==> src/rtl/addsub_rr_sched.sv <==
// Round-robin scheduler sharing one add/subtract datapath between NUM_REQ requesters.
// Operands are registered on grant; the unit's result is captured one cycle later.
module addsub_rr_sched #(
    parameter int NUM_REQ = 4,
    parameter int WIDTH   = 32,
    parameter int ID_W    = 2
) (
    input  logic                     clk_i,
    input  logic                     rst_i,
    input  logic [NUM_REQ-1:0]       req_valid_i,
    output logic [NUM_REQ-1:0]       req_ready_o,
    input  logic [NUM_REQ*WIDTH-1:0] req_a_i,
    input  logic [NUM_REQ*WIDTH-1:0] req_b_i,
    input  logic [NUM_REQ-1:0]       req_sub_i,
    output logic                     rsp_valid_o,
    input  logic                     rsp_ready_i,
    output logic [ID_W-1:0]          rsp_id_o,
    output logic [WIDTH-1:0]         rsp_result_o,
    output logic                     rsp_cout_o,
    output logic [WIDTH-1:0]         au_a_o,
    output logic [WIDTH-1:0]         au_b_o,
    output logic                     au_cin_o,
    input  logic [WIDTH-1:0]         au_result_i,
    input  logic                     au_cout_i
);

    typedef enum logic [1:0] {
        IDLE,
        EXEC,
        RESP
    } state_t;

    state_t state;
    state_t state_nxt;

    logic [ID_W-1:0]    ptr;
    logic [ID_W-1:0]    id;
    logic [WIDTH-1:0]   op_a;
    logic [WIDTH-1:0]   op_b;
    logic               op_sub;

    logic               gnt_any;
    logic [ID_W-1:0]    gnt_idx;
    logic [ID_W:0]      scan;
    logic [NUM_REQ-1:0] gnt_vec;
    logic [WIDTH-1:0]   sel_a;
    logic [WIDTH-1:0]   sel_b;
    logic               sel_sub;

    // Search ptr, ptr+1, ... modulo NUM_REQ for the first valid request.
    always_comb begin
        gnt_any = 1'b0;
        gnt_idx = '0;
        scan    = '0;
        for (int i = 0; i < NUM_REQ; i++) begin
            scan = {1'b0, ptr} + (ID_W+1)'(i);
            if (scan >= (ID_W+1)'(NUM_REQ)) begin
                scan = scan - (ID_W+1)'(NUM_REQ);
            end
            if (!gnt_any && req_valid_i[scan[ID_W-1:0]]) begin
                gnt_any = 1'b1;
                gnt_idx = scan[ID_W-1:0];
            end
        end
    end

    always_comb begin
        gnt_vec = '0;
        sel_a   = req_a_i[WIDTH-1:0];
        sel_b   = req_b_i[WIDTH-1:0];
        sel_sub = req_sub_i[0];
        for (int k = 0; k < NUM_REQ; k++) begin
            if (gnt_idx == ID_W'(k)) begin
                gnt_vec[k] = (state == IDLE) && gnt_any;
                sel_a      = req_a_i[k*WIDTH +: WIDTH];
                sel_b      = req_b_i[k*WIDTH +: WIDTH];
                sel_sub    = req_sub_i[k];
            end
        end
    end

    always_comb begin
        state_nxt = state;
        unique case (state)
            IDLE: if (gnt_any) state_nxt = EXEC;
            EXEC: state_nxt = RESP;
            RESP: if (rsp_ready_i) state_nxt = IDLE;
            default: state_nxt = IDLE;
        endcase
    end

    always_ff @(posedge clk_i or posedge rst_i) begin
        if (rst_i) begin
            state <= IDLE;
        end else begin
            state <= state_nxt;
        end
    end

    always_ff @(posedge clk_i or posedge rst_i) begin
        if (rst_i) begin
            ptr          <= '0;
            id           <= '0;
            op_a         <= '0;
            op_b         <= '0;
            op_sub       <= 1'b0;
            rsp_id_o     <= '0;
            rsp_result_o <= '0;
            rsp_cout_o   <= 1'b0;
        end else begin
            if (state == IDLE && gnt_any) begin
                op_a   <= sel_a;
                op_b   <= sel_b;
                op_sub <= sel_sub;
                id     <= gnt_idx;
                if (gnt_idx == ID_W'(NUM_REQ-1)) begin
                    ptr <= '0;
                end else begin
                    ptr <= gnt_idx + 1'b1;
                end
            end
            // The shared unit settles within the EXEC cycle.
            if (state == EXEC) begin
                rsp_result_o <= au_result_i;
                rsp_cout_o   <= au_cout_i;
                rsp_id_o     <= id;
            end
        end
    end

    assign req_ready_o = gnt_vec;
    assign rsp_valid_o = (state == RESP);
    assign au_a_o      = op_a;
    assign au_b_o      = op_b;
    assign au_cin_o    = op_sub;

endmodule

==> config.mk <==
export PLATFORM = asap7
export DESIGN_NAME = addsub_rr_sched
export DESIGN_NICKNAME = d
export VERILOG_FILES = /design/src/rtl/addsub_rr_sched.sv
export SDC_FILE = /design/constraint.sdc
export NUM_CORES = 1
export LEC_CHECK = 0
export BUFFER_PORTS_ARGS = -buffer_cell BUFx2_ASAP7_75t_R
export CAP_MARGIN = 10
export CORE_ASPECT_RATIO = 1.4
export CORE_MARGIN = 1
export CORE_UTILIZATION = 40
export CORNER = BC
export DETAILED_ROUTE_END_ITERATION = 6
export PLACE_DENSITY = 0.83
export SETUP_SLACK_MARGIN = 20.0
export SLEW_MARGIN = 10
export SYNTH_ARGS = -nofsm -noshare
export SYNTH_HDL_FRONTEND = slang
export SYNTH_SLANG_ARGS = --single-unit
==> constraint.sdc <==
# times in ps, capacitances in fF
create_clock -name clk_i -period 190 [get_ports clk_i]
set_input_delay 0 -clock clk_i [delete_from_list [all_inputs] [get_ports clk_i]]
set_output_delay 0 -clock clk_i [all_outputs]
set_load 2 [all_outputs]
==> asap7_excerpts/config.mk <==
# From asap7/config.mk (excerpt)
# A value set with ?= is a default, which the design's own settings replace.
export DONT_USE_CELLS          = *x1p*_ASAP7* *xp*_ASAP7*
export DONT_USE_CELLS          += SDF* ICG*
export PLACE_DENSITY ?= 0.60
export MIN_ROUTING_LAYER       ?= M2
export MIN_CLK_ROUTING_LAYER   ?= M4
export MAX_ROUTING_LAYER       ?= M7
==> asap7_excerpts/tech.lef <==
# From asap7/lef/asap7_tech_1x_201209.lef (excerpt)
LAYER M1
  TYPE ROUTING ;
  DIRECTION VERTICAL ;
  PITCH 0.036 ;
  WIDTH 0.018 ;
END M1
LAYER M2
  TYPE ROUTING ;
  DIRECTION HORIZONTAL ;
  WIDTH 0.018 ;
  PITCH 0.045 0.036 ;
END M2
LAYER M3
  TYPE ROUTING ;
  DIRECTION VERTICAL ;
  PITCH 0.036 ;
  WIDTH 0.018 ;
END M3
LAYER M4
  TYPE ROUTING ;
  DIRECTION HORIZONTAL ;
  PITCH 0.048 ;
  WIDTH 0.024 ;
END M4
LAYER M5
  TYPE ROUTING ;
  DIRECTION VERTICAL ;
  PITCH 0.048 ;
  WIDTH 0.024 ;
END M5
LAYER M6
  TYPE ROUTING ;
  DIRECTION HORIZONTAL ;
  PITCH 0.064 ;
  WIDTH 0.032 ;
END M6
LAYER M7
  TYPE ROUTING ;
  DIRECTION VERTICAL ;
  PITCH 0.064 ;
  WIDTH 0.032 ;
  TYPE ROUTING ;
  DIRECTION VERTICAL ;
END M7
# From asap7/lef/asap7sc7p5t_28_R_1x_220121a.lef (excerpt)
SITE asap7sc7p5t
  CLASS CORE ;
  SIZE 0.054 BY 0.270 ;
END asap7sc7p5t
==> asap7_excerpts/setRC.tcl <==
# From asap7/setRC.tcl (excerpt)
# Resistance in kohm and capacitance in fF, per um of wire. Final timing uses extracted values instead.
set_layer_rc -layer M2 -resistance 4.62311E-02 -capacitance 1.84542E-01
set_layer_rc -layer M3 -resistance 3.63251E-02 -capacitance 1.53955E-01
set_layer_rc -layer M4 -resistance 2.03083E-02 -capacitance 1.89434E-01
set_layer_rc -layer M5 -resistance 1.93005E-02 -capacitance 1.71593E-01
set_layer_rc -layer M6 -resistance 1.18619E-02 -capacitance 1.76146E-01
set_layer_rc -layer M7 -resistance 1.25311E-02 -capacitance 1.47030E-01
set_wire_rc -signal -resistance 3.23151E-02 -capacitance 1.73323E-01
set_wire_rc -clock -resistance 5.13971E-02 -capacitance 1.44549E-01
==> asap7_excerpts/cells.lib <==
/* Excerpt of the cell library that the flow read, with its values unchanged. It holds, for a
   selection of cell families, the type with the most total area after synthesis (run 1). Some cells
   of the worst setup path after synthesis (run 1) are included. Delay tables are given for some
   arcs of that path, cut to the rows and columns near its slews and loads. Of an arc's conditions,
   only those that set its delay on the path are kept. Units and nominal conditions, the same in
   each file, are given once. Everything else is left out. */
/* asap7/lib/NLDM/asap7sc7p5t_AO_RVT_FF_nldm_211120.lib.gz */
library (asap7sc7p5t_AO_RVT_FF_nldm_211120) {
  delay_model : table_lookup;
  capacitive_load_unit (1,ff);
  leakage_power_unit : "1pW";
  time_unit : "1ps";
  voltage_unit : "1V";
  nom_temperature : 0;
  nom_voltage : 0.77;
  operating_conditions (PVT_0P77V_0C) {
    process : 1;
    temperature : 0;
    voltage : 0.77;
  }
  lu_table_template (delay_template_7x7_x1) {
    variable_1 : input_net_transition;
    variable_2 : total_output_net_capacitance;
  }
  cell (AO211x2_ASAP7_75t_R) {
    area : 0.23328;
    leakage_power () {
      value : 124.736;
    }
    pin (Y) {
      direction : output;
      function : "(A1 * A2) + (B) + (C)";
      timing () {
        related_pin : "A2";
        timing_sense : positive_unate;
        timing_type : combinational;
        cell_fall (delay_template_7x7_x1) {
          index_1 ("10, 20, 40");
          index_2 ("1.44, 2.88, 5.76");
          values ( \
            "18.2362, 20.7187, 24.8494", \
            "19.9578, 22.4503, 26.5844", \
            "22.4887, 25.0098, 29.222" \
          );
        }
      }
    }
    pin (A1) {
      direction : input;
      capacitance : 0.99904;
      rise_capacitance : 0.983469;
      fall_capacitance : 0.99904;
    }
    pin (A2) {
      direction : input;
      capacitance : 0.946684;
      rise_capacitance : 0.937693;
      fall_capacitance : 0.946684;
    }
    pin (B) {
      direction : input;
      capacitance : 0.903784;
      rise_capacitance : 0.888468;
      fall_capacitance : 0.903784;
    }
    pin (C) {
      direction : input;
      capacitance : 0.944065;
      rise_capacitance : 0.944065;
      fall_capacitance : 0.942056;
    }
  }
  cell (AO221x1_ASAP7_75t_R) {
    area : 0.1458;
    pin (Y) {
      direction : output;
      function : "(A1 * A2) + (B1 * B2) + (C)";
      timing () {
        related_pin : "C";
        timing_sense : positive_unate;
        timing_type : combinational;
        when : "(A1 * !A2 * B1 * !B2)";
        cell_fall (delay_template_7x7_x1) {
          index_1 ("5, 10");
          index_2 ("0.72, 1.44, 2.88");
          values ( \
            "20.9785, 23.5442, 27.8095", \
            "22.1031, 24.6781, 28.9409" \
          );
        }
      }
    }
    pin (A1) {
      direction : input;
      capacitance : 0.524398;
      rise_capacitance : 0.51688;
      fall_capacitance : 0.524398;
    }
    pin (A2) {
      direction : input;
      capacitance : 0.490212;
      rise_capacitance : 0.487368;
      fall_capacitance : 0.490212;
    }
    pin (B1) {
      direction : input;
      capacitance : 0.570435;
      rise_capacitance : 0.570421;
      fall_capacitance : 0.570435;
    }
    pin (B2) {
      direction : input;
      capacitance : 0.537586;
      rise_capacitance : 0.537586;
      fall_capacitance : 0.532511;
    }
    pin (C) {
      direction : input;
      capacitance : 0.534412;
      rise_capacitance : 0.526688;
      fall_capacitance : 0.534412;
    }
  }
}
/* asap7/lib/NLDM/asap7sc7p5t_INVBUF_RVT_FF_nldm_220122.lib.gz */
library (asap7sc7p5t_INVBUF_RVT_FF_nldm_211120) {
  lu_table_template (delay_template_7x7_x1) {
    variable_1 : input_net_transition;
    variable_2 : total_output_net_capacitance;
  }
  cell (BUFx3_ASAP7_75t_R) {
    area : 0.08748;
    pin (Y) {
      direction : output;
      function : "A";
      timing () {
        related_pin : "A";
        timing_sense : positive_unate;
        timing_type : combinational;
        cell_fall (delay_template_7x7_x1) {
          index_1 ("10, 20");
          index_2 ("5.76, 11.52");
          values ( \
            "18.1104, 22.91", \
            "21.196, 26.0084" \
          );
        }
      }
    }
    pin (A) {
      direction : input;
      capacitance : 0.693513;
      rise_capacitance : 0.693366;
      fall_capacitance : 0.693513;
    }
  }
}
/* asap7/lib/NLDM/asap7sc7p5t_OA_RVT_FF_nldm_211120.lib.gz */
library (asap7sc7p5t_OA_RVT_FF_nldm_211120) {
  lu_table_template (delay_template_7x7_x1) {
    variable_1 : input_net_transition;
    variable_2 : total_output_net_capacitance;
  }
  cell (OA211x2_ASAP7_75t_R) {
    area : 0.11664;
    leakage_power () {
      value : 109.87;
    }
    pin (Y) {
      direction : output;
      function : "(A1 * B * C) + (A2 * B * C)";
      timing () {
        related_pin : "B";
        timing_sense : positive_unate;
        timing_type : combinational;
        when : "(A1 * A2 * C)";
        cell_fall (delay_template_7x7_x1) {
          index_1 ("5, 10");
          index_2 ("1.44, 2.88, 5.76");
          values ( \
            "25.5709, 28.4498, 33.0229", \
            "27.1545, 30.0301, 34.6137" \
          );
        }
      }
    }
    pin (A1) {
      direction : input;
      capacitance : 0.541166;
      rise_capacitance : 0.536639;
      fall_capacitance : 0.541166;
    }
    pin (A2) {
      direction : input;
      capacitance : 0.570419;
      rise_capacitance : 0.570067;
      fall_capacitance : 0.570419;
    }
    pin (B) {
      direction : input;
      capacitance : 0.437017;
      rise_capacitance : 0.437017;
      fall_capacitance : 0.430291;
    }
    pin (C) {
      direction : input;
      capacitance : 0.447261;
      rise_capacitance : 0.447261;
      fall_capacitance : 0.439142;
    }
  }
}
/* asap7/lib/NLDM/asap7sc7p5t_SIMPLE_RVT_FF_nldm_211120.lib.gz */
library (asap7sc7p5t_SIMPLE_RVT_FF_nldm_250407) {
  lu_table_template (delay_template_7x7) {
    variable_1 : input_net_transition;
    variable_2 : total_output_net_capacitance;
  }
  cell (AND3x1_ASAP7_75t_R) {
    area : 0.08748;
    pin (Y) {
      direction : output;
      function : "(A * B * C)";
      timing () {
        related_pin : "A";
        timing_sense : positive_unate;
        timing_type : combinational;
        cell_fall (delay_template_7x7) {
          index_1 ("10, 20, 40");
          index_2 ("0.72, 1.44");
          values ( \
            "11.8677, 13.7837", \
            "14.2767, 16.2625", \
            "17.5378, 19.602" \
          );
        }
      }
    }
    pin (A) {
      direction : input;
      capacitance : 0.653322;
      rise_capacitance : 0.652422;
      fall_capacitance : 0.653322;
    }
    pin (B) {
      direction : input;
      capacitance : 0.612447;
      rise_capacitance : 0.612447;
      fall_capacitance : 0.601276;
    }
    pin (C) {
      direction : input;
      capacitance : 0.645417;
      rise_capacitance : 0.645417;
      fall_capacitance : 0.633478;
    }
  }
  cell (OR3x1_ASAP7_75t_R) {
    area : 0.08748;
    pin (Y) {
      direction : output;
      function : "(A) + (B) + (C)";
      timing () {
        related_pin : "C";
        timing_sense : positive_unate;
        timing_type : combinational;
        cell_fall (delay_template_7x7) {
          index_1 ("10, 20");
          index_2 ("1.44, 2.88, 5.76");
          values ( \
            "23.1986, 27.4568, 34.8433", \
            "24.8895, 29.1497, 36.5426" \
          );
        }
      }
    }
    pin (A) {
      direction : input;
      capacitance : 0.653695;
      rise_capacitance : 0.653695;
      fall_capacitance : 0.652467;
    }
    pin (B) {
      direction : input;
      capacitance : 0.613187;
      rise_capacitance : 0.60146;
      fall_capacitance : 0.613187;
    }
    pin (C) {
      direction : input;
      capacitance : 0.646268;
      rise_capacitance : 0.633163;
      fall_capacitance : 0.646268;
    }
  }
}
/* asap7/lib/NLDM/asap7sc7p5t_SEQ_RVT_FF_nldm_220123.lib */
library (asap7sc7p5t_SEQ_RVT_FF_nldm_220123) {
  lu_table_template (delay_template_7x7) {
    variable_1 : input_net_transition;
    variable_2 : total_output_net_capacitance;
  }
  cell (DFFASRHQNx1_ASAP7_75t_R) {
    area : 0.37908;
    leakage_power () {
      value : 190.671;
    }
    pin (QN) {
      direction : output;
      function : "IQN";
      timing () {
        related_pin : "CLK";
        timing_sense : non_unate;
        timing_type : rising_edge;
        cell_fall (delay_template_7x7) {
          index_1 ("5, 10");
          index_2 ("2.88, 5.76, 11.52");
          values ( \
            "46.7566, 56.3899, 71.9257", \
            "48.2945, 57.9249, 73.4601" \
          );
        }
      }
    }
    pin (CLK) {
      direction : input;
      capacitance : 0.503152;
      rise_capacitance : 0.503152;
      fall_capacitance : 0.502958;
    }
    pin (D) {
      direction : input;
      capacitance : 0.623429;
      rise_capacitance : 0.623429;
      fall_capacitance : 0.620511;
    }
    pin (RESETN) {
      direction : input;
      capacitance : 0.802909;
      rise_capacitance : 0.802909;
      fall_capacitance : 0.800303;
    }
    pin (SETN) {
      direction : input;
      capacitance : 1.16446;
      rise_capacitance : 1.16211;
      fall_capacitance : 1.16446;
    }
    ff (IQN,IQNN) {
      clear : "!SETN";
      clocked_on : "CLK";
      next_state : "!D";
      preset : "!RESETN";
    }
  }
}
[Use of the excerpt's cells after synthesis (run 1)]
Instances and area
  DFFASRHQNx1: count 106, total area 40.182 µm²
  OA211x2: count 131, total area 15.280 µm²
  AO211x2: count 65, total area 15.163 µm²
  AO221x1: count 4, total area 0.583 µm²
  AND3x1: count 4, total area 0.350 µm²
  BUFx3: count 4, total area 0.350 µm²
  OR3x1: count 2, total area 0.175 µm²
  types not in the excerpt (16): count 481, total area 38.914 µm²
  total: count 797, total area 110.998 µm²

[Cell delays on the worst setup path before layout (run 1)]
OpenSTA, ideal clock, no wires.
Start of the path
  path kind: register to register
  clock arrival at the launching flip-flop: 0.0 ps
Arcs
  DFFASRHQNx1: pins CLK to QN, edges rise to fall, input transition 0.0 ps, fanout 7, output load 5.03 fF, arc delay 52.4 ps
  AND3x1: pins A to Y, edges fall to fall, input transition 37.0 ps, fanout 1, output load 0.53 fF, arc delay 16.5 ps
  AO221x1: pins C to Y, edges fall to fall, input transition 6.1 ps, fanout 3, output load 1.80 fF, arc delay 24.9 ps
  OR3x1: pins C to Y, edges fall to fall, input transition 14.3 ps, fanout 5, output load 3.00 fF, arc delay 28.5 ps
  BUFx3: pins A to Y, edges fall to fall, input transition 19.5 ps, fanout 10, output load 8.96 fF, arc delay 23.7 ps
  BUFx3: pins A to Y, edges fall to fall, input transition 18.0 ps, fanout 10, output load 9.47 fF, arc delay 23.7 ps
  AO211x2: pins A2 to Y, edges fall to fall, input transition 18.8 ps, fanout 1, output load 0.43 fF, arc delay 18.0 ps
  OA211x2: pins B to Y, edges fall to fall, input transition 5.6 ps, fanout 1, output load 0.62 fF, arc delay 24.1 ps
At the end point
  arrival time: 211.8 ps
  required time: 184.1 ps
  slack: -27.8 ps

==> results of run 1 <==
-- power groups by stage --
stage | registers, W | clock network, W | logic [W]
2_1_floorplan | 0.00178 | 0 | 0.00313
3_3_place_gp | 0.00181 | 0 | 0.00405
3_5_place_dp | 0.00181 | 0 | 0.00410
4_1_cts | 0.00178 | 0.000511 | 0.00505
5_1_grt | 0.00182 | 0.000534 | 0.00570
6_report | 0.00181 | 0.000519 | 0.00559
-- path summary, 6_finish.rpt --
check                              startpoint                           end  slack [ps]  depth (start not counted)
setup / recovery           ptr[1]$_DFFE_PP0P_        au_a_o[20]$_DFFE_PP0P_         -59                         10
hold / removal                    req_a_i[98]         au_a_o[2]$_DFFE_PP0P_           3                          4
setup reg to reg           ptr[1]$_DFFE_PP0P_        au_a_o[20]$_DFFE_PP0P_         -59                         10
hold reg to reg             id[0]$_DFFE_PP0P_             id[0]$_DFFE_PP0P_          40                          1
max in group asynchronous               rst_i         au_a_o[4]$_DFFE_PP0P_         152                          6
min in group asynchronous               rst_i  rsp_result_o[21]$_DFFE_PP0P_           5                          6
-- synth_stat cells --
master,number,share of area [%]
NOR2x1,6,0.47
BUFx6f,2,0.26
AND3x1,4,0.32
NAND3x1,1,0.14
OR2x2,1,0.079
BUFx3,4,0.32
TIEHIx1,1,0.039
NAND2x1,69,5.4
AO211x2,65,14
AO21x1,36,2.8
AND4x1,1,0.092
OAI21x1,1,0.11
OR3x1,2,0.16
BUFx2,83,5.5
OA211x2,131,14
XNOR2x2,1,0.14
AOI22x1,1,0.13
OA21x2,101,9.3
DFFASRHQNx1,106,36
AO221x1,4,0.53
AOI21x1,2,0.21
INVx1,109,4.3
OR4x1,66,6.1
-- worst reg2reg max path: stages (launching register included) --
cell,delay (ps)
DFFASRHQNx1,57
BUFx3,21
AO221x1,25
BUFx3,16
AOI22x1,13
OR2x6,23
BUFx3,16
BUFx3,13
BUFx6f,14
BUFx6f,16
OA211x2,22
-- timing repair --
| item | CTS | global route |
|---|---|---|
| pin swaps | 15 | 15 |
| cloned | 25 | 8 |
| setup buffers | 34 | 6 |
| endpoints found under the hold margin | 180 | 98 |
| resized for setup | 126 | 44 |
| endpoints found under the setup margin | 107 | 108 |
| hold buffers | 299 | 247 |
-- through the flow --
step / utilization, % / setup slack (ps) / cell area [µm²]
after CTS: 67.75 / -50.14 / 184.9
after global routing: 75.51 / -64.77 / 206.1
final: 75.51 / -59.08 / 206.1
after floorplan: - / -18.14 / 116.1
after global placement: 54.64 / -17.23 / 149.1
after detailed placement: 54.64 / -22.60 / 149.1
-- cells by family (layout without fill, tap and decap cells) --
family | Yosys count | count (layout) | share of synthesized area [%]
AO/OA/AOI/OAI | 341 | 341 | 40.52
buffers and inverters | 198 | 1196 | 10.32
AND/OR/NAND/NOR | 150 | 150 | 12.77
flip-flops | 106 | 106 | 36.20
other | 1 | 106 | 0.03941
XOR/XNOR | 1 | 1 | 0.1445
-- area by class of cell --
type / count / share of cell area (%)
Clock buffer: 9 / 0.4457
Tie cell: 106 / 2.250
Sequential cell: 106 / 19.50
Tap cell: 144 / 2.037
Clock inverter: 7 / 0.8843
Timing Repair Buffer: 1071 / 43.45
Multi-Input combinational cell: 492 / 29.07
Inverter: 109 / 2.363
-- routing by layer --
metal / routed length (µm) / vias up / GRT usage (%)
M1: - / 4971 / -
M2: 1467 / 7388 / 29.81
M3: 2806 / 1805 / 32.34
M4: 794 / 468 / 5.663
M5: 536 / 2 / 9.217
M6: 2 / 2 / 0
M7: 3 / - / 0
-- flip-flops by register name, summed over array words and instances, names as in the netlist --
signal        flops
au_cin_o          1
rsp_id_o          2
au_b_o           32
rsp_result_o     32
id                2
rsp_cout_o        1
au_a_o           32
ptr               2
state             2
==> impl_metrics.toml, run 1 <==
[critical_path]
crit_required_ps = 230
crit_family = "buffers and inverters"
critical_path_buf_inv_count = 6
setup.worst_path.class = "register to register"
cp_common_cell = "BUFx3"
end_kind = "register"
crit_slowest_cell = "DFFASRHQNx1"
crit_arrival_ps = 289
crit_path_max_fanout = 8
path_cells = "BUFx3 > AO221x1 > BUFx3 > AOI22x1 > OR2x6 > BUFx3 > BUFx3 > BUFx6f > BUFx6f > OA211x2"
max_stage_delay_ps = 57
critPathLaunchType = "register"

[die]
coreArea_um2 = 272.9
die_x_um = 16.08
dieArea_um2 = 349.0
start_util_pct = 40.67
io_pins = 405
rows = 72
dieHeight_um = 21.71

[pwr]
seq_power_share_pct = 22.9
vdd_drop_max_mv = 12.01
swShare_pct = 39.68
p_clk_share_pct = 6.6
switchingPower_w = 0.003142
cellInternalPower_w = 0.004777
p_total_w = 0.007919
p_comb_share_pct = 70.6
leakage_nw = 120.4
p_per_area_mw_per_mm2 = 38420

[grt]
grt_pass1_wl_um = 6869
grt_pass1_vias = 12450
grtUsageTotal_pct = 15.72
grt_overflow = 0
grt_max_degree = 69

[timing]
fmax_ghz = 4.015
finClkSkew_ps = 4.808
holdWs_ps = 2.730
rsz0062_at_grt = "true"
period_needed_ps = 249.1
relSlewSlack_pct = 65.17
tightest_slew_ps = 111.4
setup_tns_ps = -3402
fin_ws_ps = -59.08
drv_slew = 0
hold_violations = 0
setup_violations = 72
finalCritPeriodShare_pct = 131.1

[placement]
place_congestion = 0.5802
portBuffers = 404
dp_hpwl_um = 2813
placed_cells = 1409

[drt]
ant_nets = 0
avgViaCountPerCell = 7.160
drt_wl_total_um = 5610
drcViolationCount = 0
num_vias = 14640
wl_per_cell_um = 2.745
drtIter0Drc = 353
drtPass1Iterations = 4

[outcome]
violations = "negative setup slack"
status = "finished with violations"

[final_layout]
layout_commonest_cell = "BUFx2"
mostFrequentLayoutCells = "BUFx2, OA211x2, DFFASRHQNx1, TIEHIx1, INVx1"
antennaDiodeCount = 0
layout-drive-gt1-share_pct = 73.63
final_cells = 2044
fillCellCount = 932
area_delta_synth_final_pct = 85.67
multi_input_area_um2 = 59.91
nets = 2195
regArea_um2 = 40.18

[clock_tree]
clockRootBuffer = "BUFx4"
cts_buffers = 9
clock_latency_ps = 54
clk_pin_slew_ps = 27
htreeDepth = 3
clk_path_buf_depth = 2
cts.sinks = 106
tritoncts = "built"

[logic_synthesis]
ys_types = 23
syn_area_um2 = 111.0
yosysWarnings = 1
ys_ff_latch = 106
syn_avg_cell_area_um2 = 0.1393
ys_seq_area_share_pct = 36.20
synthCells = 797

[flow_run]
maxCapViolations = 0

[min_path]
hold_class = "input port to register"
Note: power is estimated with default switching activity, not from simulation.
==> inputs of run 2 (changes only) <==
--- a/config.mk
+++ b/config.mk
@@ -7,7 +7,6 @@
 export LEC_CHECK = 0
 export BUFFER_PORTS_ARGS = -buffer_cell BUFx2_ASAP7_75t_R
 export CAP_MARGIN = 10
-export CORE_ASPECT_RATIO = 1.4
 export CORE_MARGIN = 1
 export CORE_UTILIZATION = 40
 export CORNER = BC
==> run 2 against run 1 <==
Effect of this change:
- global-route usage fell by 0.89 points
- count of clock-buffer cells in the layout rose by 1
- critical path depth is 2 lower
- final area fell by 4.4%
- combinational power is 6.6% lower
- sequential share of layout area increased by 0.90 points
- the run still ends with negative setup slack unresolved
- via count is 5.0% lower
- critical path type is now register to output port
- register-to-register slack better by 18 ps
- non-clock buffer count is 86 lower
- power is 4.8% lower
==> impl_metrics.toml, run 2 (same netlist as run 1, synthesis figures left out) <==
[grt]
grt_overflow = 0
grt_max_degree = 48
grt_pass1_vias = 11930
grt_pass1_wl_um = 6437
grtUsageTotal_pct = 14.82

[min_path]
hold_class = "input port to register"
worstHoldStart = "req_b_i[83]"

[final_layout]
regArea_um2 = 40.18
final_cells = 1936
area_delta_synth_final_pct = 77.51
nets = 2109
fillCellCount = 993
layout-drive-gt1-share_pct = 72.22
layout_commonest_cell = "BUFx2"
post-route-util_pct = 71.93
mostFrequentLayoutCells = "BUFx2, OA211x2, INVx1"
antennaDiodeCount = 0
multi_input_area_um2 = 59.72

[drt]
drtIter0Drc = 392
ant_nets = 0
drtPass1Iterations = 5
drcViolationCount = 0
wl_per_cell_um = 2.660
drt_wl_total_um = 5150
avgViaCountPerCell = 7.184
num_vias = 13910

[timing]
relSlewSlack_pct = 69.58
setup_violations = 70
rsz0062_at_grt = "true"
period_needed_ps = 233.8
setup_tns_ps = -2378
fmax_ghz = 4.277
tightest_slew_ps = 97.33
finClkSkew_ps = 3.877
holdWs_ps = 0.5951
hold_violations = 0
finalCritPeriodShare_pct = 123.1
fin_ws_ps = -43.82
drv_slew = 0

[outcome]
violations = "negative setup slack"
status = "finished with violations"

[die]
die_x_um = 18.66
dieArea_um2 = 348.1
io_pins = 405
coreArea_um2 = 273.9
start_util_pct = 40.52
dieHeight_um = 18.66
rows = 61

[critical_path]
setup.worst_path.class = "register to output port"
end_kind = "output port"
crit_arrival_ps = 234
r2r-start = "ptr[1]$_DFFE_PP0P_"
crit_path_max_fanout = 6
cp-startpoint = "ptr[1]$_DFFE_PP0P_"
critPathLaunchType = "register"
crit_required_ps = 190

[pwr]
p_total_w = 0.007539
vdd_drop_max_mv = 20.75
p_per_area_mw_per_mm2 = 38260
leakage_nw = 112.9

[flow_run]
maxCapViolations = 0

[placement]
placed_cells = 1396
dp_hpwl_um = 2790
portBuffers = 404
place_congestion = 0.5857

[clock_tree]
clockRootBuffer = "BUFx4"
clk_pin_slew_ps = 24
tritoncts = "built"
htreeDepth = 3
clk_path_buf_depth = 2
clock_latency_ps = 52
cts.sinks = 106
cts_buffers = 9
-- run 2: worst paths after layout --
path                                          endpoint  cells after the start  slack, ps
hold / removal                  au_b_o[19]$_DFFE_PP0P_                      4        0.6
hold reg to reg                      id[0]$_DFFE_PP0P_                      1         39
min in group asynchronous       au_b_o[14]$_DFFE_PP0P_                      6         12
max in group asynchronous  rsp_result_o[4]$_DFFE_PP0P_                      6        137
setup reg to reg                au_b_o[24]$_DFFE_PP0P_                      8        -41
setup / recovery                        req_ready_o[2]                      8        -44
-- run 2: layer usage --
layer	track usage, %	up-vias	routed length, µm
M6	0	0	3
M2	30.60	6951	1328
M4	5.765	394	845
M5	6.257	6	451
M3	30.27	1759	2521
M7	0	-	0
M1	-	4799	-
-- run 2: critical path, stage by stage, from the launching register on --
cell and delay, ps:
DFFASRHQNx1 56, INVx1 12, AO221x1 27, BUFx3 15, AOI22x1 11, OR2x2 23, BUFx12f 15, NOR2x2 7
BUFx6f 13
-- run 2: timing repair --
action	in CTS	in global routing
hold buffers	290	176
gates resized for setup	91	52
setup buffers	18	16
pin swaps	78	25
gates cloned	14	10
endpoints found under the hold margin	121	88
setup endpoints to repair	74	75
-- run 2: stage by stage --
step | worst slack (ps) | cell area, µm²
4_1_cts | -38.72 | 179.4
5_1_grt | -50.12 | 197.0
3_3_place_gp | -22.53 | 148.6
2_1_floorplan | -18.14 | 116.1
3_5_place_dp | -26.01 | 148.6
6_report | -43.82 | 197.0
-- run 2: where the power goes --
part | switching, W | total, W | internal (W)
Combinational | 0.00235 | 0.00522 | 0.00287
Sequential | 0.000287 | 0.00180 | 0.00152
Clock | 0.000333 | 0.000512 | 0.000179
-- run 2: cell type report --
cell class	count	share of cell area, %
well taps	122	1.806
tie cells	106	2.353
inverters	109	2.435
clock inverters	6	0.5254
repair buffers	985	41.59
multi-input cells	492	30.31
clock buffers	10	0.5846
flip-flops and latches	106	20.39
